## config.mk

```make
export PLATFORM = asap7
export DESIGN_NAME = io_atr_sequencer
export DESIGN_NICKNAME = d
export VERILOG_FILES = /design/src/rtl/io_atr_sequencer.sv
export SDC_FILE = /design/constraint.sdc
export NUM_CORES = 1
export LEC_CHECK = 0
export BUFFER_PORTS_ARGS = -buffer_cell BUFx2_ASAP7_75t_R
export CAP_MARGIN = 25
export CORE_AREA = 1 1 13.1 13.3
export CORNER = WC
export DETAILED_ROUTE_END_ITERATION = 10
export DIE_AREA = 0 0 14.1 14.3
export HOLD_SLACK_MARGIN = 6.0
export PLACE_DENSITY_LB_ADDON = 0.05
export SLEW_MARGIN = 20
export SYNTH_ARGS = -nofsm -noshare
export SYNTH_HDL_FRONTEND = slang
export SYNTH_SLANG_ARGS = --single-unit
```

## constraint.sdc

```tcl
# times in ps, capacitances in fF
create_clock -name clock -period 550 [get_ports clock]
set_input_delay 55 -clock clock [delete_from_list [all_inputs] [get_ports clock]]
set_output_delay 55 -clock clock [all_outputs]
set_load 0.5 [all_outputs]
```

## src/rtl/io_atr_sequencer.sv

```systemverilog
`default_nettype none
// ============================================================================
//  Module   : io_atr_sequencer
//  Purpose  : Auto TX/RX GPIO pattern sequencer with programmable guard delays,
//             configured over the serial register bus.
//  Option   : IO_ATR_SWITCH_COUNT_EN adds the tx_switch_count output/counter.
//  Revision : 1.0 - initial release
// ============================================================================
module io_atr_sequencer #(
  parameter logic [6:0]  BASE_ADDR = 7'd80,
  parameter int unsigned DELAY_W   = 12
) (
  input  logic        clock,
  input  logic        reset_n,
  input  logic [6:0]  serial_addr,
  input  logic [31:0] serial_data,
  input  logic        serial_strobe,
  input  logic        tx_active,
  input  logic [15:0] gpio_in,
  output logic [15:0] atr_out,
  output logic [1:0]  atr_state
`ifdef IO_ATR_SWITCH_COUNT_EN
  ,
  output logic [15:0] tx_switch_count
`endif
);

  localparam logic [6:0]         C_ADDR_CTRL  = BASE_ADDR;
  localparam logic [6:0]         C_ADDR_MASK  = BASE_ADDR + 7'd1;
  localparam logic [6:0]         C_ADDR_TXVAL = BASE_ADDR + 7'd2;
  localparam logic [6:0]         C_ADDR_RXVAL = BASE_ADDR + 7'd3;
  localparam logic [6:0]         C_ADDR_DELAY = BASE_ADDR + 7'd4;
  localparam logic [DELAY_W-1:0] C_CNT_ONE    = {{(DELAY_W-1){1'b0}}, 1'b1};

  typedef enum logic [1:0] {
    ST_RX       = 2'd0,
    ST_TX_DELAY = 2'd1,
    ST_TX       = 2'd2,
    ST_RX_DELAY = 2'd3
  } state_t;

  state_t               state_q;
  logic [DELAY_W-1:0]   cnt_q;

  logic                 enable_q,   enable_d;
  logic [15:0]          mask_q,     mask_d;
  logic [15:0]          txval_q,    txval_d;
  logic [15:0]          rxval_q,    rxval_d;
  logic [DELAY_W-1:0]   tx_delay_q, tx_delay_d;
  logic [DELAY_W-1:0]   rx_delay_q, rx_delay_d;

  logic                 w_wr_ctrl;
  logic                 w_wr_mask;
  logic                 w_wr_txval;
  logic                 w_wr_rxval;
  logic                 w_wr_delay;
  logic                 w_fsm_run;
  logic                 w_tx_entry;
  logic [15:0]          w_sel;
  logic                 w_unused_data;

  assign w_wr_ctrl  = serial_strobe && (serial_addr == C_ADDR_CTRL);
  assign w_wr_mask  = serial_strobe && (serial_addr == C_ADDR_MASK);
  assign w_wr_txval = serial_strobe && (serial_addr == C_ADDR_TXVAL);
  assign w_wr_rxval = serial_strobe && (serial_addr == C_ADDR_RXVAL);
  assign w_wr_delay = serial_strobe && (serial_addr == C_ADDR_DELAY);

  // Upper data bits are only partially decoded depending on DELAY_W.
  assign w_unused_data = ^serial_data;

  // A CTRL write clearing enable forces RX on the same edge as the write.
  assign w_fsm_run = enable_q && !(w_wr_ctrl && !serial_data[0]);

  // Entry into TX from RX or TX_DELAY; RX_DELAY re-entry is deliberately excluded.
  assign w_tx_entry = w_fsm_run && tx_active &&
                      (((state_q == ST_RX) && (tx_delay_q == '0)) ||
                       ((state_q == ST_TX_DELAY) && (cnt_q == '0)));

  always_comb begin
    enable_d   = enable_q;
    mask_d     = mask_q;
    txval_d    = txval_q;
    rxval_d    = rxval_q;
    tx_delay_d = tx_delay_q;
    rx_delay_d = rx_delay_q;
    if (w_wr_ctrl)  enable_d = serial_data[0];
    if (w_wr_mask)  mask_d   = serial_data[15:0];
    if (w_wr_txval) txval_d  = serial_data[15:0];
    if (w_wr_rxval) rxval_d  = serial_data[15:0];
    if (w_wr_delay) begin
      tx_delay_d = serial_data[DELAY_W-1:0];
      rx_delay_d = serial_data[16+DELAY_W-1:16];
    end
  end

  always_ff @(posedge clock or negedge reset_n) begin
    if (!reset_n) begin
      enable_q   <= 1'b0;
      mask_q     <= '0;
      txval_q    <= '0;
      rxval_q    <= '0;
      tx_delay_q <= '0;
      rx_delay_q <= '0;
    end else begin
      enable_q   <= enable_d;
      mask_q     <= mask_d;
      txval_q    <= txval_d;
      rxval_q    <= rxval_d;
      tx_delay_q <= tx_delay_d;
      rx_delay_q <= rx_delay_d;
    end
  end

  always_ff @(posedge clock or negedge reset_n) begin
    if (!reset_n) begin
      state_q <= ST_RX;
      cnt_q   <= '0;
    end else if (!w_fsm_run) begin
      state_q <= ST_RX;
      cnt_q   <= '0;
    end else begin
      case (state_q)
        ST_RX: begin
          if (tx_active) begin
            if (tx_delay_q == '0) begin
              state_q <= ST_TX;
            end else begin
              state_q <= ST_TX_DELAY;
              cnt_q   <= tx_delay_q - C_CNT_ONE;
            end
          end
        end
        ST_TX_DELAY: begin
          if (!tx_active) begin
            state_q <= ST_RX;
          end else if (cnt_q == '0) begin
            state_q <= ST_TX;
          end else begin
            cnt_q <= cnt_q - C_CNT_ONE;
          end
        end
        ST_TX: begin
          if (!tx_active) begin
            if (rx_delay_q == '0) begin
              state_q <= ST_RX;
            end else begin
              state_q <= ST_RX_DELAY;
              cnt_q   <= rx_delay_q - C_CNT_ONE;
            end
          end
        end
        ST_RX_DELAY: begin
          if (tx_active) begin
            state_q <= ST_TX;
          end else if (cnt_q == '0) begin
            state_q <= ST_RX;
          end else begin
            cnt_q <= cnt_q - C_CNT_ONE;
          end
        end
      endcase
    end
  end

`ifdef IO_ATR_SWITCH_COUNT_EN
  logic [15:0] count_q;

  always_ff @(posedge clock or negedge reset_n) begin
    if (!reset_n) begin
      count_q <= '0;
    end else if (w_wr_ctrl && serial_data[1]) begin
      count_q <= '0;
    end else if (w_tx_entry) begin
      count_q <= count_q + 16'd1;
    end
  end

  assign tx_switch_count = count_q;
`else
  logic w_unused_entry;
  assign w_unused_entry = w_tx_entry;
`endif

  always_comb begin
    w_sel = ((state_q == ST_TX) || (state_q == ST_RX_DELAY)) ? txval_q : rxval_q;
    if (enable_q) begin
      atr_out = (gpio_in & ~mask_q) | (w_sel & mask_q);
    end else begin
      atr_out = gpio_in;
    end
  end

  assign atr_state = state_q;

endmodule
`default_nettype wire

```

# Yosys cells after proc, flatten, opt, wreduce, memory -nomap -nowiden
# Cells that the tools add are included.
[totals]
romBits = 0
latchBits = 0
ff_bits = 87
output_inout_bits = 18
n_memories = 0
ram_bits = 0
input_bits = 59
word_cells = 68
[op_classes]
reduce_logical = 16
n_mux = 21
bitwise_logic = 4
addsub = 3
eq_ne = 16
shift = 0
div = 0
n_mul = 0
n_lt_le_gt_ge = 0
[ops]
columns = ["cell", "n"]
rows = [
  ["$mux W12", 8],
  ["$pmux W12 S4", 1],
  ["$logic_not A12 Y1", 3],
  ["$sub A12 B1 Y12 const B", 3],
  ["$eq A7 B7 Y1 const B", 5],
  ["$and A16 B16 Y16", 2],
  ["$mux W16", 2],
  ["$mux W2", 9],
  ["$ne A3 B3 Y1 const B", 6],
  ["$not A16 Y16", 1],
  ["$or A16 B16 Y16", 1],
  ["$pmux W2 S4", 1],
  ["$logic_and A1 B1 Y1", 7],
  ["$reduce_and A6 Y1", 1],
  ["$eq A2 B2 Y1 const B", 2],
  ["$ne A4 B3 Y1 const B", 1],
  ["$ne A4 B4 Y1 const B", 1],
  ["$reduce_and A4 Y1", 1],
  ["$eq A2 B1 Y1 const B", 1],
  ["$logic_not A1 Y1", 2],
  ["$logic_not A2 Y1", 1],
  ["$logic_or A1 B1 Y1", 1],
]

# Depth between registers and ports, before layout
# Gate-level depths: netlist of run 1.
[logic_depth]
depth_word = 7
ltp_mapped = 9
mapped_depth_nobuf = 7

# Least setup slack after synthesis of run 1
# OpenSTA, ideal clock, no wires.
[synth_timing]
path_type = "reg-to-reg"
start = "reg state_q[1] (netlist: atr_state[1])"
end = "reg cnt_q[10]"
synth_period_minus_slack_ps = 511.1
t_arrival_ps = 500.2
slack_ps = 38.9
required_ps = 539.1
setup_ps = 10.9
n_path_buf = 3
path_stages_with_launch = 9
cell_sequence = "DFFASRHQNx1 BUFx6f OA211x2 OR4x2 OR3x1 BUFx6f OR4x1 AO32x1 BUFx3"
[synth_via]
elab_chain_cells = 3
elab_cells_between_ends = 13
classes_between = "9 x eq/ne; 2 x mux; 2 x reduce/logical"
[synth_rtl]
columns = ["element", "line_no", "source"]
rows = [
  ["from (decl)", "42", "state_t state_q;"],
  ["from (signal assigned)", "116", "state_q <= ST_RX;"],
  ["from (signal assigned)", "119", "state_q <= ST_RX;"],
  ["from (signal assigned)", "126", "state_q <= ST_TX;"],
  ["$eq A2 B2 Y1 (tied with other cells)", "122", "case (state_q)"],
  ["$ne A3 B3 Y1 (no line) / $pmux W12 S4 (equally long branches)", "-", ""],
  ["$reduce_and A6 Y1 (no line) / $mux W12 (equally long branches)", "-", ""],
  ["to (signal assigned)", "129", "cnt_q <= tx_delay_q - C_CNT_ONE;"],
  ["to (signal assigned)", "139", "cnt_q <= cnt_q - C_CNT_ONE;"],
  ["to (signal assigned)", "148", "cnt_q <= rx_delay_q - C_CNT_ONE;"],
  ["to (decl)", "43", "logic [DELAY_W-1:0] cnt_q;"],
]
# Parallel ways exist; a longest one is shown, timed or not.
# A chain may end at the register's enable or synchronous reset.

# Final worst setup path of run 1
[layout_timing]
start = "reg state_q[0] (netlist: atr_state[0])"
end = "reg cnt_q[9]"
# Same word-level chain as after synthesis.

==> results.md, run 1 <==
* DP Cell Count at 736
* Initial Utilization at 48.9%
* Final core utilization at 59.0%
* Logic gate share of total power at 46.5%
* RSZ-0062 raised after global routing: false
* Largest net degree at the start of global routing at 68
* CTS tree: built
* Synth Register Bits at 87
* Vias at 5253
* Reg2Reg Depth at 6
* CP endpoint kind: register
* Leak at 883 nW
* Critical-path cell list: BUFx3 > NOR2x1 > OR4x2 > OR3x1 > OR4x1 > NAND3x1
* Yosys top cell by area: DFFASRHQNx1
* Sequential area share after synthesis at 46.1%
* CTS Buf Count at 9
* Fill cells at 803
* First-iteration detailed-routing DRC count at 86
* First-pass GRT wire length at 2340 um
* Post-CTS setup buffer count at 0
* Worst setup SP type: register
* Worst path bufs/invs at 1
* Setup TNS at 0 ps
* Root buf cell: BUFx4
* Total global routing overflow at 0
* Routed WL per cell at 1.83 um
* Pwr per Cell Area at 5810 mW/mm2
* Hold crit path type: in -> reg
* Clock buffer depth at 2
* Gr busiest metal: M2
* Finished Layout Cells at 781
* Origin of the critical flop-to-flop path: atr_state[0]$_DFFE_PN0P_
* CP arrival at 594 ps
* Nets@finish at 748
* Top cell type's share of synthesized area at 46.1%
* Final setup viols at 0
* Crit Path Max Fanout at 12
* Critical Path End: cnt_q[9]$_DFFE_PN0P_
* Least-Margin Pin Slew at 167 ps
* Post-Synthesis Cells at 502
* Clk slew on worst S/H paths at 36 ps
* Clock Power Share at 15.4%
* Rows at 45
* Vias in the first global route at 4969
* Minimum clock period at 530 ps
* TritonCTS Sinks at 87
* Port Buffer Count at 72
* Skew-Pair Late Insertion Delay at 94 ps
* Die X at 14.1 um
* Worst Skew at 5.19 ps
* Async set-reset flop share out of synthesis at 100%
* Synth top area cells: DFFASRHQNx1, OA21x2, NAND2x1
* Fmax at 1890 MHz
* Routability cong. at 0.537
* Syn_area_per_cell at 0.143 um2
* Setup crit start: atr_state[0]$_DFFE_PN0P_
* Worst EP required at 614 ps
* Flop pwr share at 38.1%
* Post-Route WL at 1430 um
* R2R Setup Slk at 20 ps
* P_int at 0.000317 W
* Share of layout cells above drive strength 1 at 39.2%
* R2R Path End: cnt_q[9]$_DFFE_PN0P_
* Post-Syn Area at 71.6 um2
* Worst path max stage delay at 142 ps
* Tcrit/Tclk final at 96.3%
* Crit path kind: reg -> reg
* Die height at 14.3 um
* Hold path start: serial_data[19]
* Grt M4 use at 1.90%
* Status: complete, no violations
* Cell variety after synth at 32
* Delay-heaviest family, CP: simple AND/OR/NAND/NOR gates
* Worst Hold Slack at 15.6 ps
* CP max-delay cell: DFFASRHQNx1
* DRC at 0
* Peak supply drop at 0.00142 V
* Worst slew margin at 47.7%
* I/O pins at 77
* Commonest cells post-synth: NAND2x1, OA21x2, DFFASRHQNx1, NOR2x1, AND2x2
* M3 GRT Util at 17.9%
* Critical path depth at 6
* Hpwl dp at 1020 um
* Total core area at 146 um2
* Most common cell in the netlist: NAND2x1
* Synth Warn # at 1
* Sw Pwr at 0.000184 W
* GR Layer Usage M2 at 20.1%
* Final Hold Fails at 0
* Net Sw Frac at 36.6%
* Max-slew violation count at 0
* Die area at 202 um2
* Drt via density at 6.73
* Detail Route Antenna Nets at 0
* Area grow syn2layout at 20.6%
* Total GRT Usage at 8.99%
* Number of diodes at 0
* Maximum Capacitance Violations at 0
* H-tree levels at 3
* Drt first pass iters at 2
* Most used DFF post-synth: DFFASRHQNx1
==> flip-flops by register name (all words and copies together), names as in the netlist <==
| register | cells |
|---|---|
| enable_q | 1 |
| mask_q | 16 |
| txval_q | 16 |
| rxval_q | 16 |
| tx_delay_q | 12 |
| rx_delay_q | 12 |
| atr_state | 2 |
| cnt_q | 12 |
==> through the flow <==
stage	setup slack, ps	area [um2]	power [W]
2_1_floorplan	38.9	75.3	0.000390
3_3_place_gp	37.1	82.1	0.000420
3_5_place_dp	28.0	82.1	0.000423
4_1_cts	6.59	85.5	0.000502
5_1_grt	2.20	86.3	0.000522
6_report	20.4	86.3	0.000502
==> worst min-delay path: cells and delay by family <==
family | cells | cell delay (ps)
buffers and inverters | 2 | 49
AOI/OAI and AO/OA | 1 | 34
==> cell usage in the layout (no fill, tap or decap), drive strengths merged, types with 5 or more instances in the layout <==
cell type	instances
BUF	132
NAND2	102
OA21	89
DFFASRHQN	87
TIEHI	87
NOR2	31
AND2	27
INV	27
AO21	23
OR3	14
OA211	9
AND4	7
OR4	7
AND5	6
OAI21	6
AOI21	5
OAI22	5
==> layout make-up <==
| cell class | instances | area, um2 | share of cell area (%) |
|---|---|---|---|
| Clock inverter | 1 | 0.0729 | 0.0844 |
| Inverter | 26 | 1.20 | 1.38 |
| Tie cell | 87 | 3.81 | 4.41 |
| Multi-Input combinational cell | 358 | 34.9 | 40.4 |
| Clock buffer | 12 | 1.27 | 1.47 |
| Tap cell | 90 | 2.62 | 3.04 |
| Sequential cell | 87 | 33.0 | 38.2 |
| Timing Repair Buffer | 120 | 9.51 | 11.0 |
==> worst min path at each step <==
| stage | end | depth (start not counted) | slack [ps] |
|---|---|---|---|
| final | rx_delay_q[3]$_DFFE_PN0P_ | 3 | 16 |
| after global routing | rx_delay_q[3]$_DFFE_PN0P_ | 3 | 8 |
| after global placement | cnt_q[0]$_DFFE_PN0P_ | 1 | 93 |
| after detailed placement | cnt_q[1]$_DFFE_PN0P_ | 1 | 92 |
| after CTS | cnt_q[7]$_DFFE_PN0P_ | 1 | 9 |
| after floorplan | atr_state[0]$_DFFE_PN0P_ | 0 | 27 |
==> per-layer routing <==
metal | routed length, um | up-vias | part of all wire [%]
M1 | - | 1985 | -
M2 | 548 | 2965 | 38
M3 | 720 | 232 | 50
M4 | 85 | 71 | 6.0
M5 | 72 | 0 | 5.0
M6 | 0 | 0 | 0
M7 | 0 | - | 0
==> timing repair <==
| action | CTS | global route |
|---|---|---|
| endpoints found under the hold margin | 72 | 10 |
| hold buffers | 28 | 2 |
| gates resized for setup | 1 | 1 |
| endpoints found under the setup margin | 10 | 10 |
==> cells by family (layout without fill, tap and decap cells) <==
kind of cell | Yosys count | count (layout) | synth area share [%]
DFF | 87 | 87 | 46.1
xor gates and xnor gates | 5 | 5 | 1.12
AOI/OAI and AO/OA | 145 | 145 | 21.2
other | 1 | 87 | 0.0611
and+or+nand+nor | 208 | 208 | 26.4
buffers and inverters | 56 | 159 | 5.11
==> power by group through the flow <==
stage	registers, W	clock network, W	logic [W]
floorplan	0.000190	0	0.000200
global placement	0.000195	0	0.000225
detailed placement	0.000195	0	0.000228
CTS	0.000191	0.0000790	0.000232
global route	0.000193	0.0000831	0.000246
finish	0.000191	0.0000772	0.000233
No activity file was read; power rests on OpenSTA's default activity.
==> run 2: changes to the inputs <==
--- a/config.mk
+++ b/config.mk
@@ -7,13 +7,12 @@
 export LEC_CHECK = 0
 export BUFFER_PORTS_ARGS = -buffer_cell BUFx2_ASAP7_75t_R
 export CAP_MARGIN = 25
-export CORE_AREA = 1 1 13.1 13.3
+export CORE_AREA = 1 1 12.3 12.5
 export CORNER = WC
 export DETAILED_ROUTE_END_ITERATION = 10
-export DIE_AREA = 0 0 14.1 14.3
+export DIE_AREA = 0 0 13.3 13.5
 export HOLD_SLACK_MARGIN = 6.0
 export PLACE_DENSITY_LB_ADDON = 0.05
-export SLEW_MARGIN = 20
 export SYNTH_ARGS = -nofsm -noshare
 export SYNTH_HDL_FRONTEND = slang
 export SYNTH_SLANG_ARGS = --single-unit
==> constraint.sdc (replaced) <==
# times in ps, capacitances in fF
create_clock -name clock -period 500 [get_ports clock]
set_input_delay 50 -clock clock [delete_from_list [all_inputs] [get_ports clock]]
set_output_delay 50 -clock clock [all_outputs]
set_load 0.5 [all_outputs]
==> results.md, run 2 (synthesis gave the netlist of run 1 again) <==
* CTS Buf Count at 9 (unchanged)
* Fill cells at 683 (-15%)
* Routability cong. at 0.537 (-0.11%)
* Peak supply drop at 0.00505 V (+260%)
* Vias at 5329 (+1.4%)
* P_int at 0.000374 W (+18%)
* TritonCTS Sinks at 87 (unchanged)
* M3 GRT Util at 19.8% (+1.9 points)
* Initial Utilization at 56.2% (+7.3 points)
* CTS tree: built
* Least-Margin Pin Slew at 240 ps (+72.6 ps)
* Post-Route WL at 1450 um (+1.3%)
* Die area at 180 um2 (-11%)
* Die height at 13.5 um (-5.6%)
* Root buf cell: BUFx4
* Minimum clock period at 509 ps (-20.4 ps)
* Total GRT Usage at 9.98% (+0.99 points)
* Clock Power Share at 16.4% (+1.0 points)
* Total global routing overflow at 0 (unchanged)
* Number of diodes at 0 (unchanged)
* CP endpoint kind: register
* Leak at 937 nW (+6.1%)
* Commonest non-fill, non-tap cell in the layout: BUFx2
* DRC at 0 (unchanged)
* I/O pins at 77 (unchanged)
* Crit Path Max Fanout at 6 (-6)
* Skew-Pair Late Insertion Delay at 95 ps (about the same)
* Worst slew margin at 25.0% (-23 points)
* Logic gate share of total power at 48.2% (+1.7 points)
* GR Layer Usage M2 at 22.7% (+2.6 points)
* First-iteration detailed-routing DRC count at 67 (-22%)
* Routed WL per cell at 1.80 um (-1.6%)
* Share of layout cells above drive strength 1 at 41.9% (+2.7 points)
* Hold crit path type: in -> async
* Worst Skew at 6.48 ps (+1.29 ps)
* DP Area at 82.7 um2 (+0.64%)
* Nets@finish at 774 (+3.5%)
* Failing checks: negative setup slack
* Hpwl dp at 1020 um (-0.66%)
* Detail Route Antenna Nets at 0 (unchanged)
* Area grow syn2layout at 24.4%
* Design Area, Final at 89.1 um2 (+3.1%)
* Biggest regs: mask_q (16), rxval_q (16), txval_q (16)
* CP arrival at 597 ps (+4 ps)
* Final setup viols at 4 (+4)
* Die X at 13.3 um (-5.7%)
* Grt M4 use at 2.51% (+0.62 points)
* Crit path kind: reg -> reg
* Setup ws final at -9.18 ps (-29.6 ps)
* Flop pwr share at 35.4% (-2.7 points)
* Register area at 33.0 um2 (unchanged)
* First-pass GRT wire length at 2310 um (-1.4%)
* Drt via density at 6.63 (-1.5%)
* Pwr per Cell Area at 6620 mW/mm2 (+14%)
* Port Buffer Count at 72 (unchanged)
* Total core area at 127 um2 (-13%)
* Gr busiest metal: M2
* Tcrit/Tclk final at 102% (+5.6 points)
* Worst EP required at 588 ps (-26 ps)
* Sw Pwr at 0.000215 W (+17%)
* Drt first pass iters at 3 (+1)
* Final Hold Fails at 0 (unchanged)
* Setup TNS at -24.5 ps (-24.5 ps)
* Vias in the first global route at 4908 (-1.2%)
* RSZ-0062 raised after global routing: true
* Net Sw Frac at 36.5% (-0.15 points)
* Maximum Capacitance Violations at 0 (unchanged)
* Max-slew violation count at 0 (unchanged)
* H-tree levels at 3 (unchanged)
* Largest net degree at the start of global routing at 62 (-8.8%)
* Fmax at 1960 MHz (+4.0%)
* Area taken by multi-input logic gates at 35.1 um2 (+0.71%)
* Clk slew on worst S/H paths at 40 ps (+3 ps)
* Clock buffer depth at 2 (unchanged)
* Rows at 42 (-6.7%)
* Status: finished, violations left
* Worst setup SP type: register
* Most frequent cells in the layout: BUFx2, NAND2x1, OA21x2
[run 2: cell count changes in the layout (fill, tap and decap cells not counted), sizes merged]
cell  delta
INV      +3
BUF     +26
[run 2: stage by stage]
step                util, %  power [W]  std cells  hold WS [ps]  setup WS, ps
floorplan                 -   0.000429        588          21.8         -11.1
global placement       64.9   0.000464        735          90.3          10.7
detailed placement     64.9   0.000468        735          90.7          7.48
CTS                    68.0   0.000568        780          6.63      -0.00966
global route           69.9   0.000612        804          6.23         -19.1
finish                 69.9   0.000590        804          13.6         -9.18
[run 2: cell type report]
cell class                 instances  share of cell area (%)
clock buffer                      12                    1.54
clock inverter                     4                   0.377
inverter                          26                    1.34
multi-input combinational        358                    39.5
sequential                        87                    37.0
tap                               84                    2.75
tie                               87                    4.27
timing repair buffer             146                    13.2
[run 2: timing repair]
item | CTS | global route
hold buffers | 29 | 15
cloned | 0 | 2
gates resized for setup | 6 | 14
setup buffers | 0 | 7
setup endpoints to repair | 17 | 21
pin swaps | 1 | 10
hold endpoints to repair | 132 | 19
[run 2: power groups by stage]
stage | clock network (W) | registers [W] | logic (W)
floorplan | 0 | 0.000208 | 0.000221
global placement | 0 | 0.000212 | 0.000252
detailed placement | 0 | 0.000213 | 0.000255
CTS | 0.0000982 | 0.000208 | 0.000262
global route | 0.000103 | 0.000210 | 0.000298
finish | 0.0000966 | 0.000209 | 0.000284
[run 2: routing by layer]
metal  vias to the layer above  routed length, um
M1                        2039                  -
M2                        2968                544
M3                         264                718
M4                          58                114
M5                           0                 68
M6                           0                  0
M7                           -                  0
[run 2: critical path, stage by stage, from the launching register on]
cell and delay, ps:
DFFASRHQNx1 113, BUFx3 52, NAND2x1 17, OA211x2 59, OR4x1 65, OR3x1 66, BUFx6f 39, OR3x1 43
AO32x1 47
[run 2: final timing paths]
check / from / endpoint / slack, ps / depth (start not counted)
worst min-delay path: reset_n / mask_q[0]$_DFFE_PN0P_ / 14 / 2
min in group clock: serial_data[15] / txval_q[15]$_DFFE_PN0P_ / 15 / 3
max in group asynchronous: reset_n / tx_delay_q[11]$_DFFE_PN0P_ / 332 / 3
worst max-delay path: atr_state[1]$_DFFE_PN0P_ / cnt_q[6]$_DFFE_PN0P_ / -9 / 8
worst min register to register: cnt_q[0]$_DFFE_PN0P_ / cnt_q[0]$_DFFE_PN0P_ / 92 / 1
worst max register to register: atr_state[1]$_DFFE_PN0P_ / cnt_q[6]$_DFFE_PN0P_ / -9 / 8
